===== src/rtl/spi_reg_ctrl.sv =====
`default_nettype none
// +----------------------------------------------------------------------------+
// | spi_reg_ctrl : SPI mode-0 slave that turns command/data bytes into         |
// |                register-file writes and MISO read-back.                    |
// | Revision     : 1.0                                                         |
// +----------------------------------------------------------------------------+
module spi_reg_ctrl #(
  parameter int NUM_REGS    = 8,
  parameter int ADDR_W      = 3,
  parameter int SYNC_STAGES = 2
) (
  input  logic              clk,
  input  logic              rst,
  input  logic              spi_cs_n,
  input  logic              spi_sck,
  input  logic              spi_mosi,
  output logic              spi_miso,
  output logic [ADDR_W-1:0] reg_addr,
  output logic [7:0]        reg_wdata,
  output logic              reg_wr_en,
  input  logic [7:0]        reg_rdata,
  output logic              busy,
  output logic              cmd_err
);

  typedef enum logic [2:0] {
    IDLE    = 3'd0,
    CMD     = 3'd1,
    WRITE   = 3'd2,
    READ    = 3'd3,
    DISCARD = 3'd4
  } state_t;

  localparam logic [ADDR_W-1:0] c_addr_one = {{(ADDR_W-1){1'b0}}, 1'b1};

  logic [SYNC_STAGES-1:0] cs_n_q, cs_n_d;
  logic [SYNC_STAGES-1:0] sck_q, sck_d;
  logic [SYNC_STAGES-1:0] mosi_q, mosi_d;

  state_t            state_q, state_d;
  logic [2:0]        bit_cnt_q, bit_cnt_d;
  logic [7:0]        rx_q, rx_d;
  logic [7:0]        tx_q, tx_d;
  logic [ADDR_W-1:0] addr_q, addr_d;
  logic [7:0]        wdata_q, wdata_d;
  logic              wr_en_q, wr_en_d;
  logic              cmd_err_q, cmd_err_d;
  logic              busy_q, busy_d;
  logic              miso_q, miso_d;
  logic              byte_done_q, byte_done_d;
  logic              load_q, load_d;

  logic cs_n_s;
  logic mosi_s;
  logic sck_rise;
  logic sck_fall;
  logic cmd_bad;

  // Index 0 is the stage nearest the pin; the last stage is the synced value.
  assign cs_n_s   = cs_n_q[SYNC_STAGES-1];
  assign mosi_s   = mosi_q[SYNC_STAGES-1];
  assign sck_rise = sck_q[SYNC_STAGES-2] & ~sck_q[SYNC_STAGES-1];
  assign sck_fall = ~sck_q[SYNC_STAGES-2] & sck_q[SYNC_STAGES-1];
  assign cmd_bad  = |(rx_q[6:0] >> ADDR_W);

  always_comb begin
    cs_n_d      = {cs_n_q[SYNC_STAGES-2:0], spi_cs_n};
    sck_d       = {sck_q[SYNC_STAGES-2:0], spi_sck};
    mosi_d      = {mosi_q[SYNC_STAGES-2:0], spi_mosi};
    state_d     = state_q;
    bit_cnt_d   = bit_cnt_q;
    rx_d        = rx_q;
    tx_d        = tx_q;
    addr_d      = addr_q;
    wdata_d     = wdata_q;
    wr_en_d     = 1'b0;
    cmd_err_d   = 1'b0;
    byte_done_d = 1'b0;
    load_d      = 1'b0;

    // Burst write: advance the address the clock after each strobe.
    if (wr_en_q) begin
      addr_d = addr_q + c_addr_one;
    end

    if (cs_n_s && (state_q != IDLE)) begin
      state_d   = IDLE;
      bit_cnt_d = 3'd0;
      if ((state_q == WRITE) && byte_done_q) begin
        wdata_d = rx_q;
        wr_en_d = 1'b1;
      end
    end else begin
      case (state_q)
        IDLE: begin
          bit_cnt_d = 3'd0;
          if (!cs_n_s) begin
            state_d = CMD;
          end
        end
        CMD, WRITE, READ: begin
          if (sck_rise) begin
            rx_d        = {rx_q[6:0], mosi_s};
            bit_cnt_d   = bit_cnt_q + 3'd1;
            byte_done_d = (bit_cnt_q == 3'd7);
          end
          // The fall that ends a byte (bit_cnt back at 0) must not shift:
          // the freshly loaded MSB has to survive until the next rise.
          if ((state_q == READ) && sck_fall && (bit_cnt_q != 3'd0)) begin
            tx_d = {tx_q[6:0], 1'b0};
          end
          if (byte_done_q) begin
            case (state_q)
              CMD: begin
                if (cmd_bad) begin
                  cmd_err_d = 1'b1;
                  state_d   = DISCARD;
                end else begin
                  addr_d  = rx_q[ADDR_W-1:0];
                  state_d = rx_q[7] ? READ : WRITE;
                  load_d  = rx_q[7];
                  tx_d    = 8'h00;
                end
              end
              WRITE: begin
                wdata_d = rx_q;
                wr_en_d = 1'b1;
              end
              READ: begin
                addr_d = addr_q + c_addr_one;
                load_d = 1'b1;
              end
              default: ;
            endcase
          end
        end
        DISCARD: ;
        default: state_d = IDLE;
      endcase
    end

    // reg_rdata follows reg_addr, so the load waits one clock for the new address.
    if (load_q) begin
      tx_d = reg_rdata;
    end

    busy_d = (state_d != IDLE);
    miso_d = (state_d == READ) ? tx_d[7] : 1'b0;
  end

  always_ff @(posedge clk or posedge rst) begin
    if (rst) begin
      cs_n_q      <= {SYNC_STAGES{1'b1}};
      sck_q       <= '0;
      mosi_q      <= '0;
      state_q     <= IDLE;
      bit_cnt_q   <= 3'd0;
      rx_q        <= 8'h00;
      tx_q        <= 8'h00;
      addr_q      <= '0;
      wdata_q     <= 8'h00;
      wr_en_q     <= 1'b0;
      cmd_err_q   <= 1'b0;
      busy_q      <= 1'b0;
      miso_q      <= 1'b0;
      byte_done_q <= 1'b0;
      load_q      <= 1'b0;
    end else begin
      cs_n_q      <= cs_n_d;
      sck_q       <= sck_d;
      mosi_q      <= mosi_d;
      state_q     <= state_d;
      bit_cnt_q   <= bit_cnt_d;
      rx_q        <= rx_d;
      tx_q        <= tx_d;
      addr_q      <= addr_d;
      wdata_q     <= wdata_d;
      wr_en_q     <= wr_en_d;
      cmd_err_q   <= cmd_err_d;
      busy_q      <= busy_d;
      miso_q      <= miso_d;
      byte_done_q <= byte_done_d;
      load_q      <= load_d;
    end
  end

  assign spi_miso  = miso_q;
  assign reg_addr  = addr_q;
  assign reg_wdata = wdata_q;
  assign reg_wr_en = wr_en_q;
  assign busy      = busy_q;
  assign cmd_err   = cmd_err_q;

endmodule
`default_nettype wire


===== config.mk =====
export PLATFORM = asap7
export DESIGN_NAME = spi_reg_ctrl
export DESIGN_NICKNAME = d
export VERILOG_FILES = /design/src/rtl/spi_reg_ctrl.sv
export SDC_FILE = /design/constraint.sdc
export NUM_CORES = 1
export LEC_CHECK = 0
export BUFFER_PORTS_ARGS = -buffer_cell BUFx2_ASAP7_75t_R
export CAP_MARGIN = 10
export CORE_MARGIN = 1.5
export CORE_UTILIZATION = 40
export CORNER = BC
export DETAILED_ROUTE_END_ITERATION = 6
export HOLD_SLACK_MARGIN = 12.0
export PLACE_DENSITY = 0.6
export SLEW_MARGIN = 20
export SYNTH_ARGS = -nofsm -noshare
export SYNTH_HDL_FRONTEND = slang
export SYNTH_SLANG_ARGS = --single-unit

===== constraint.sdc =====
# times in ps, capacitances in fF
create_clock -name clk -period 250 [get_ports clk]
set_input_delay 50 -clock clk [delete_from_list [all_inputs] [get_ports clk]]
set_output_delay 50 -clock clk [all_outputs]
set_load 2 [all_outputs]

==> summary.md, run 1 <==
| Metric | Value |
|---|---|
| Placeable Area | ~77 um2 |
| Slew @ Worst Pin | 108.0 ps |
| Cells after Synth | about 210 |
| MaxCap Viol Count | 0 |
| Setup_tns | 0 ps |
| Critical path class | reg -> reg |
| CP Cell Sequence | NAND2x1 -> NAND2x1 -> OR3x1 -> OR4x1 -> NAND2x1 |
| Synth area leader | DFFASRHQNx1 |
| Post-route cell area | 37.97 um2 |
| Vias per inst | just under 6 |
| Launch point of the worst reg-to-reg path | state_q[0] |
| Critical Path Most Common Cell | NAND2x1 |
| Delay-heaviest family, CP | simple AND/OR/NAND/NOR gates |
| CTS buffer count | 5 |
| Critical path buffers and inverters | 0 |
| Slew Viols, Final | 0 |
| Hold Crit Class | in -> reg |
| Largest net degree at the start of global routing | 27 |
| Maximum clock path buffer count | 2 |
| Commonest cells after routing, fill and taps aside | 45 x DFFASRHQNx1, 45 x TIEHIx1, 38 x INVx1, 37 x BUFx2, 24 x OA21x2 |
| Clk_skew | 4.258 ps |
| DRT antenna net count | 0 |
| DR vias | about 2.0k |
| Worst Hold Depth | 2 |
| Dpl hpwl | just over 400 um |
| M4 Wirelength | slightly above 40 um |
| Clk pin slew, worst setup/hold paths | 30 ps |
| Vias in the first global route | approximately 1.9k |
| Diodes inserted | 0 |
| # clock sinks | 45 |
| Row cnt | 32 |
| Pre-antenna DRT Iters | 2 |
| Final worst path period need | between 200 and 250 ps |
| H-tree depth | 2 |
| Top sig layer | M5 |
| Die X-Extent | 11.95 um |
| Post-Route WL | roughly 540 um |
| Die Span Y | 11.95 um |
| Initial cell density of the core | 41.61% |
| Peak supply drop | 3310 uV |
| Main synth FF type | DFFASRHQNx1 |
| I/O Buffers | 27 |
| Clk root buf | BUFx2 |
| Reg2reg path depth | 5 |
| Layout Utilization | 49.32% |
| Top-area cell type share of the netlist area | between 50% and 60% |
| Fin crit share | between 80% and 90% |
| Share of post-route cells with drive strength above 1 | between 30% and 40% |
| Crit Path Max Fanout | 8 |
| M3 wire length | about 260 um |
| Outcome | complete, no violations |
| Pwr Total | slightly below 0.0005 W |
| Achievable clock frequency | between 4000 and 5000 MHz |
| Fin. Hold Viols | 0 |
| Total gr overflow | 0 |
| Placer Congestion | between 0.5 and 0.6 |
| GRT Total Usage | slightly below 5% |
| Critical Path Max Stage Delay | 65 ps |
| Seq/Total Area, Yosys | ~53% |
| Worst R2R Setup Slack | between 30 and 40 ps |
| Setup crit start kind | register |
| Storage element area | approximately 17 um2 |
| Final #Nets | roughly 300 |
| Crit end category | register |
| Req. time, crit path | between 200 and 300 ps |
| Post-DP Area | 36.99 um2 |
| Routed length on M2 | between 200 and 250 um |
| CP max-delay cell | DFFASRHQNx1 |
| Pwr/cell area | 12,650 mW/mm2 |
| I/O pin total | 28 |
| Area growth syn-to-layout | 18.53% |
| Reg2Reg Capture Point | bit_cnt_q[2] |
| Starting DRT DRC Count | 54 |
| Rel. slew slack | around two thirds |
| RSZ-0062 raised after global routing | no |
| # fillers | between 400 and 500 |
| Fin Hold WS | ~17 ps |
| Synth area leaders | DFFASRHQNx1 53%, OA21x2 7.6%, INVx1 5.2% |
| First-pass GRT wire length | around 900 um |
| Fraction of registers with async set/reset | 100.0% |
| Distinct cells, synth | 34 |
| Area of the multi-input gates | 12.17 um2 |
| Worst hold path endpoint | mosi_q[0] |
| Setup-failing EPs final | 0 |
| Synth Warn # | 1 |
| Clock latency at the later pin of the worst-skew pair | roughly 41 ps |
| DIE AREA | between 100 and 150 um2 |
| CTS tree | built |
| Yosys reg bits | between 40 and 50 |
| Mapped cell area | 32.03 um2 |
| Residual DRC | 0 |
| Synth Area per Inst | around 0.15 um2 |
| Min-Delay Startpoint | spi_mosi |
| Critical Path AT | roughly 240 ps |
| Leakage | 17.86 nW |
| DR WL/cell | 1.536 um |
[layer usage]
metal	track usage, %	up-vias
M3	9.845	95
M1	-	794
M6	0	0
M7	0	-
M4	1.803	22
M2	10.86	1135
M5	1.533	0
[cells in the mapped netlist, types with 2 or more instances]
library cell and number:
DFFASRHQNx1 45, NOR2x1 3, OR4x1 4, AND4x1 2, AND3x1 9, XOR2x2 2, AOI21x1 3, AO21x1 8
AO32x1 4, BUFx3 2, INVx2 2, OR3x1 2, INVx1 38, NAND2x1 18, OAI21x1 4, OA21x2 24
AO222x2 5, AND2x2 12, BUFx6f 4, NOR3x1 2, BUFx2 3
[layout make-up]
cell class | count | area share (%)
Clock inverter | 1 | 0.1920
Clock buffer | 7 | 1.613
Tap cell | 64 | 4.916
Sequential cell | 45 | 44.93
Tie cell | 45 | 5.184
Inverter | 40 | 4.685
Multi-Input combinational cell | 114 | 32.07
Timing Repair Buffer | 33 | 6.413
[logic make-up after synthesis]
logic type / synth area share, %
AO/OA/AOI/OAI: 19.12
XOR/XNOR: 1.502
buffers and inverters: 8.603
flip-flops: 53.25
other: 0.1365
AND/OR/NAND/NOR: 17.39
[power by group]
group,switching (W),internal [W]
Sequential,0.0000334,0.000220
Combinational,0.0000473,0.0000421
Clock,0.0000851,0.0000525
[registers in the layout (all words and copies together) (netlist names), 2 cells and up]
signal	cells
reg_wdata	8
rx_q	8
tx_q	8
bit_cnt_q	3
reg_addr	3
state_q	3
cs_n_q	2
mosi_q	2
sck_q	2
[how the worst max path moves through the flow]
stage | endpoint | from | slack, ps | depth (start not counted)
global placement | bit_cnt_q[2] | state_q[0] | 42 | 5
detailed placement | bit_cnt_q[2] | state_q[0] | 39 | 5
global route | bit_cnt_q[2] | state_q[0] | 29 | 5
CTS | bit_cnt_q[2] | state_q[0] | 33 | 5
floorplan | bit_cnt_q[2] | state_q[0] | 52 | 6
finish | bit_cnt_q[2] | state_q[0] | 32 | 5
[timing repair]
| item | CTS | global route |
|---|---|---|
| setup buffers | 0 | 0 |
| resized for setup | 0 | 0 |
| endpoints found under the hold margin | 3 | 2 |
| hold buffers | 3 | 1 |
| setup endpoints to repair | 0 | 0 |
[worst reg2reg max path, stage delays in order, from the launching register on]
cell and delay [ps]:
DFFASRHQNx1 65, NAND2x1 32, NAND2x1 22, OR3x1 44, OR4x1 33, NAND2x1 8
[through the flow]
stage | instances | setup WS (ps)
detailed placement | 337 | 38.68
finish | 349 | 32.21
floorplan | 253 | 52.43
global route | 349 | 29.44
global placement | 337 | 41.79
CTS | 348 | 33.21
Note: power is estimated with default switching activity, not from simulation.
==> run 2, diff against run 1 <==
Settings changed: ABC_AREA set to 1, CORE_ASPECT_RATIO set to 1.2.
==> summary.md, run 2 <==
| Metric | Value |
|---|---|
| Outcome | complete, no violations |
| Final #Nets | 346 (+16%) |
| Setup crit start kind | register |
| Fin. Hold Viols | 0 (unchanged) |
| Synth Area per Inst | 0.1427 um2 (-6.9%) |
| DR WL/cell | 1.334 um (-13%) |
| Rel. slew slack | 74.29% (+8.0 points) |
| Leakage | 19.17 nW (+7.3%) |
| Seq/Total Area, Yosys | 47.43% (-5.8 points) |
| Reg2Reg Capture Point | spi_miso |
| Fraction of registers with async set/reset | 100.0% (unchanged) |
| Worst Setup Slack post-DPL | 42.41 ps (+3.723 ps) |
| Commonest non-fill, non-tap cell in the layout | INVx1 |
| Setup_tns | 0 ps (unchanged) |
| Commonest cells after routing, fill and taps aside | 49 x INVx1, 45 x DFFASRHQNx1, 45 x TIEHIx1, 41 x NOR2x1, 39 x BUFx2 |
| Synth area leaders | DFFASRHQNx1 47%, NOR2x1 10%, NAND2x1 7.3% |
| Maximum clock path buffer count | 2 (unchanged) |
| Worst hold path endpoint | tx_q[0] |
| Achievable clock frequency | 4706 MHz (+2.5%) |
| RSZ-0062 raised after global routing | no |
| Total gr overflow | 0 (unchanged) |
| Cells after Synth | 252 (+21%) |
| Synth top cells by count | 49 x INVx1, 45 x DFFASRHQNx1, 41 x NOR2x1, 30 x NAND2x1, 22 x AO21x1 |
| Crit end category | register |
| Clk root buf | BUFx2 |
| Worst Hold Depth | 3 (+1) |
| Die Span Y | 13.39 um (+12%) |
| Share of post-route cells with drive strength above 1 | 20.36% (-12 points) |
| CTS tree | built |
| Main synth FF type | DFFASRHQNx1 |
| Mapped cell area | 35.97 um2 (+12%) |
| Distinct cells, synth | 31 (-8.8%) |
| Peak supply drop | 3024 uV (-8.6%) |
| Setup-failing EPs final | 0 (unchanged) |
| Synth Warn # | 1 (unchanged) |
| Critical Path Most Common Cell | AOI21x1 |
| Pwr/cell area | 11,410 mW/mm2 (-9.8%) |
| Req. time, crit path | 278 ps (about the same) |
| Die X-Extent | 11.66 um (-2.4%) |
| Vias in the first global route | 2,112 (+9.9%) |
| H-tree depth | 2 (unchanged) |
| Clock latency at the later pin of the worst-skew pair | 42 ps (about the same) |
| Min-Delay Startpoint | reg_rdata[0] |
| Dpl hpwl | 431.4 um (+4.6%) |
| Synth area leader | DFFASRHQNx1 |
| Post-Route WL | 547 um (+2.1%) |
| CP max-delay cell | DFFASRHQNx1 |
| Hold Crit Class | in -> reg |
| Area growth syn-to-layout | 18.52% (about the same) |
| Placeable Area | 88.65 um2 (+15%) |
| Critical path class | reg -> reg |
| Slew Viols, Final | 0 (unchanged) |
| Diodes inserted | 0 (unchanged) |
| Critical Path Max Stage Delay | 75 ps (+11 ps) |
| Setup WS post-layout | 37.50 ps (+5.295 ps) |
| Final worst path period need | 212.5 ps (-5.295 ps) |
| First-pass GRT wire length | 939 um (+4.9%) |
| Clk_skew | 3.939 ps (-0.3184 ps) |
| Fin Hold WS | 17.45 ps (+0.4683 ps) |
| Initial cell density of the core | 40.58% (-1.0 points) |
| Crit Path Max Fanout | 7 (-1) |
| Top-count cell post-synth | INVx1 |
| Launch point of the worst reg-to-reg path | state_q[1] |
| CP Cell Sequence | NAND3x1 -> NOR2x2 -> NAND2x2 -> INVx1 -> AOI21x1 -> OAI21x1 -> AOI21x1 |
| I/O pin total | 28 (unchanged) |
| DR vias | 2,146 (+4.9%) |
| Yosys reg bits | 45 (unchanged) |
| Row cnt | 38 (+19%) |
| Largest net degree at the start of global routing | 24 (-11%) |
| I/O Buffers | 27 (unchanged) |
| Fin crit share | 85.00% (-2.1 points) |
| CTS buffer count | 5 (unchanged) |
| Vias per inst | 5.234 (-11%) |
| Residual DRC | 0 (unchanged) |
| # clock sinks | 45 (unchanged) |
| DIE AREA | 156.0 um2 (+9.3%) |
| Reg2reg path depth | 7 (+2) |
| Top-area cell type share of the netlist area | 47.43% (-5.8 points) |
| GRT Total Usage | 4.599% (-0.31 points) |
| Critical Path AT | 240 ps (-4 ps) |
| Clk pin slew, worst setup/hold paths | 30 ps (about the same) |
| DRT antenna net count | 0 (unchanged) |
| Delay-heaviest family, CP | flip-flops |
| Pre-antenna DRT Iters | 5 (+3) |
| Worst R2R Setup Slack | 37 ps (+5 ps) |
| Critical path buffers and inverters | 1 (+1) |
| Placer Congestion | 0.5158 (-1.8%) |
| Starting DRT DRC Count | 27 (-50%) |
| MaxCap Viol Count | 0 (unchanged) |
| Slew @ Worst Pin | 82.27 ps (-25.69 ps) |
## run 2: changes by cell type in the layout (fill, tap and decap cells not counted), moves of 4 or more
cell,previous run,this run
OAI21x1,4,9
NOR2x1,3,41
OR4x1,4,0
NAND2x1,18,30
NAND3x1,1,8
AO21x1,8,22
AND2x2,12,2
INVx1,38,49
AND3x1,9,3
NAND2x2,0,5
OA21x2,24,2
AO222x2,5,0
## run 2: layout make-up
cell class | count | area (um2)
clock buffers | 6 | 0.4374
repair buffers | 36 | 2.668
multi-input cells | 149 | 15.85
flip-flops and latches | 45 | 17.06
inverters | 51 | 2.260
fillers | 498 | 46.01
tie cells | 45 | 1.968
clock inverters | 2 | 0.1750
well taps | 76 | 2.216
## run 2: logic make-up after synthesis
group	Yosys count	synth area share [%]
AOI/OAI and AO/OA	49	14.84
xor gates and xnor gates	3	1.338
buffers and inverters	57	8.391
DFF	45	47.43
other	1	0.1216
and+or+nand+nor	97	27.89
## run 2: how the worst max path moves through the flow
stage,startpoint,end,slack (ps),depth (start not counted)
floorplan,state_q[2],reg_addr[0],72,8
global placement,state_q[1],spi_miso,44,7
detailed placement,state_q[1],spi_miso,42,7
CTS,state_q[1],spi_miso,36,7
global route,state_q[1],spi_miso,30,7
finish,state_q[1],spi_miso,37,7
## run 2: where the power goes
group	internal [W]	total [W]	switching [W]	leakage (nW)
sequential	0.000211	0.000237	0.0000254	4.80
clock	0.0000378	0.000128	0.0000905	0.391
combinational	0.0000486	0.000122	0.0000729	14.0
## run 2: metrics by stage
stage | total power (W) | utilization (%) | instance area (um2) | cells
floorplan | 0.0003474 | - | 37.89 | 296
global route | 0.0005097 | 48.09 | 42.63 | 410
detailed placement | 0.0003626 | 46.91 | 41.58 | 396
finish | 0.0004865 | 48.09 | 42.63 | 410
CTS | 0.0004925 | 47.85 | 42.41 | 407
global placement | 0.0003621 | 46.91 | 41.58 | 396
## run 2: layer usage
| metal | track usage, % | share of wire (%) | routed length (um) | vias to the layer above |
|---|---|---|---|---|
| M1 | - | - | - | 887 |
| M2 | 9.110 | 38 | 210 | 1176 |
| M3 | 9.659 | 51 | 279 | 64 |
| M4 | 1.741 | 6.2 | 34 | 19 |
| M5 | 1.888 | 4.0 | 22 | 0 |
| M6 | 0 | 0 | 0 | 0 |
| M7 | 0 | 0 | 0 | - |
## run 2: worst reg2reg max path: stages (launching register included)
cell         delay [ps]
DFFASRHQNx1          75
NAND3x1              43
NOR2x2               19
NAND2x2              14
INVx1                12
AOI21x1              12
OAI21x1              15
AOI21x1              11
## run 2: repair_timing
item                      CTS  global route
hold buffers                3             3
hold endpoints to repair    3             3
gates resized for setup     0             0
setup buffers               0             0
==> run 3, diff against run 2 <==
Settings changed: GPL_TIMING_DRIVEN set to 0, TNS_END_PERCENT set to 1.
Clock period 250 ps to 220 ps, I/O delays scaled along.
==> summary.md, run 3 (same netlist as run 2, synthesis figures left out) <==
| Metric | Value |
|---|---|
| H-tree depth | 2 (unchanged) |
| Post-Route WL | 562 um (+2.7%) |
| Delay-heaviest family, CP | simple AND/OR/NAND/NOR gates |
| Pint | 0.0003664 W (+23%) |
| Reg power frac | 45.5% (-3.1 points) |
| Clk pin slew, worst setup/hold paths | 32 ps (+2 ps) |
| DR vias | 2,171 (+1.2%) |
| CTS buffer count | 5 (unchanged) |
| Total gr overflow | 0 (unchanged) |
| Clk root buf | BUFx2 |
| Achievable clock frequency | 4991 MHz (+6.1%) |
| Pre-antenna DRT Iters | 3 (-2) |
| Clock latency at the later pin of the worst-skew pair | 42 ps (about the same) |
| Largest net degree at the start of global routing | 46 (+92%) |
| Die X-Extent | 11.66 um (unchanged) |
| First-pass GRT wire length | 946 um (+0.75%) |
| CP Cell Sequence | BUFx6f -> NAND2x2 -> INVx2 -> NAND2x2 -> NOR2x2 -> BUFx6f -> NAND2x1 -> OA21x2 |
| Maximum clock path buffer count | 2 (unchanged) |
| DR WL/cell | 1.351 um (+1.3%) |
| Switching share of power | 37.60% (-1.2 points) |
| CP max-delay cell | DFFASRHQNx1 |
| Hold Crit Class | in -> reg |
| Area growth syn-to-layout | 21.04% |
| Outcome | complete, no violations |
| Placer Congestion | 0.5090 (-1.3%) |
| Clk pwr share | 30.3% (+3.9 points) |
| Vias in the first global route | 2,142 (+1.4%) |
| DIE AREA | 156.0 um2 (unchanged) |
| Vias per inst | 5.219 (-0.29%) |
| Slew @ Worst Pin | 150.1 ps (+67.84 ps) |
| Rel. slew slack | 53.09% (-21 points) |
| Share of post-route cells with drive strength above 1 | 22.06% (+1.7 points) |
| Critical path class | reg -> reg |
| Placeable Area | 88.65 um2 (unchanged) |
| Crit Path Max Fanout | 10 (+3) |
| Fin Hold WS | 14.85 ps (-2.601 ps) |
| Leakage | 20.45 nW (+6.7%) |
| Starting DRT DRC Count | 38 (+41%) |
| # Post-CTS Setup Buffers | 0 (unchanged) |
| Pwr Total | 0.0005872 W (+21%) |
| Commonest cells after routing, fill and taps aside | 48 x INVx1, 45 x DFFASRHQNx1, 45 x TIEHIx1, 41 x NOR2x1, 41 x BUFx2 |
| Post_cts resized | 0 (unchanged) |
| Residual DRC | 0 (unchanged) |
| Critical Path AT | 230 ps (-10 ps) |
| I/O Buffers | 27 (unchanged) |
| M3 wire length | 286 um (+2.5%) |
| Setup_tns | 0 ps (unchanged) |
| Setup crit start kind | register |
| Critical Path Max Stage Delay | 47 ps (-28 ps) |
| Combinational power share | 24.2% (-0.8 points) |
| Fin. Hold Viols | 0 (unchanged) |
| Initial cell density of the core | 40.58% (unchanged) |
| RSZ-0062 raised after global routing | no |
| Die Span Y | 13.39 um (unchanged) |
| Slew Viols, Final | 0 (unchanged) |
| Peak supply drop | 4193 uV (+39%) |
| CTS tree | built |
| # clock sinks | 45 (unchanged) |
| Worst R2R Setup Slack | 20 ps (-18 ps) |
| Setup-failing EPs final | 0 (unchanged) |
| DRT antenna net count | 0 (unchanged) |
| Diodes inserted | 0 (unchanged) |
| Req. time, crit path | 250 ps (-28 ps) |
| Pwr/cell area | 13,490 mW/mm2 (+18%) |
| Critical path buffers and inverters | 3 (+2) |
| Clk_skew | 4.880 ps (+0.9407 ps) |
| Crit end category | register |
| Psw | 0.0002208 W (+17%) |
| Final #Nets | 352 (+1.7%) |
| Row cnt | 38 (unchanged) |
| I/O pin total | 28 (unchanged) |
| Dpl hpwl | 411.8 um (-4.5%) |
| Final worst path period need | 200.3 ps (-12.16 ps) |
| Routed length on M2 | 228 um (+8.6%) |
| M4 Wirelength | 26 um (-24%) |
| MaxCap Viol Count | 0 (unchanged) |
| GRT Total Usage | 4.618% (+0.019 points) |
| Fin crit share | 91.07% (+6.1 points) |
| Commonest non-fill, non-tap cell in the layout | INVx1 |
-- run 3: what timing repair did --
| action | CTS | global route |
|---|---|---|
| hold buffers | 8 | 1 |
| endpoints found under the hold margin | 5 | 1 |
| endpoints found under the setup margin | 0 | 0 |
-- run 3: per-stage QoR --
step                std cells  area (um2)  setup WS (ps)  utilization [%]
finish                    416       43.54          19.66            49.11
global route              416       43.54          13.92            49.11
CTS                       415       43.46          21.95            49.03
detailed placement        399       42.09          27.34            47.48
global placement          399       42.08          11.57            47.47
floorplan                 296       37.89          42.19                -
-- run 3: worst reg2reg max path, delay by kind of cell (launching register included) --
family,cells,stage delay [ps]
AO/OA/AOI/OAI,1,16
buffers and inverters,3,52
flip-flops,1,47
AND/OR/NAND/NOR,4,74
-- run 3: layer usage --
layer,share of wire (%),GRT usage (%),vias to the layer above
M1,-,-,899
M7,0,0,-
M3,51,9.697,60
M4,4.6,1.459,17
M2,41,9.634,1195
M5,3.7,1.652,0
M6,0,0,0
-- run 3: final cells by class --
type                       count  area, um2
buffer                         6     0.7582
clock buffer                   6     0.5978
clock inverter                 2     0.1895
fill                         514      45.11
inverter                      51      2.274
multi-input combinational    149      15.85
sequential                    45      17.06
tap                           76      2.216
tie                           45      1.968
timing repair buffer          36      2.624
-- run 3: worst paths after layout --
kind                              startpoint           end  depth (start not counted)
worst max-delay path              state_q[2]       rx_q[0]                          8
worst min-delay path            reg_rdata[1]       tx_q[1]                          3
worst max register to register    state_q[2]       rx_q[0]                          8
worst min register to register     mosi_q[0]     mosi_q[1]                          1
max in group asynchronous                rst     cs_n_q[1]                          2
min in group asynchronous                rst  reg_wdata[6]                          2
-- run 3: power by group through the flow --
stage          Sequential, W  Clock (W)  Combinational, W
4_1_cts             0.000267   0.000182          0.000142
3_3_place_gp        0.000275          0          0.000138
6_report            0.000267   0.000178          0.000142
2_1_floorplan       0.000271          0          0.000123
3_5_place_dp        0.000274          0          0.000139
5_1_grt             0.000269   0.000190          0.000150
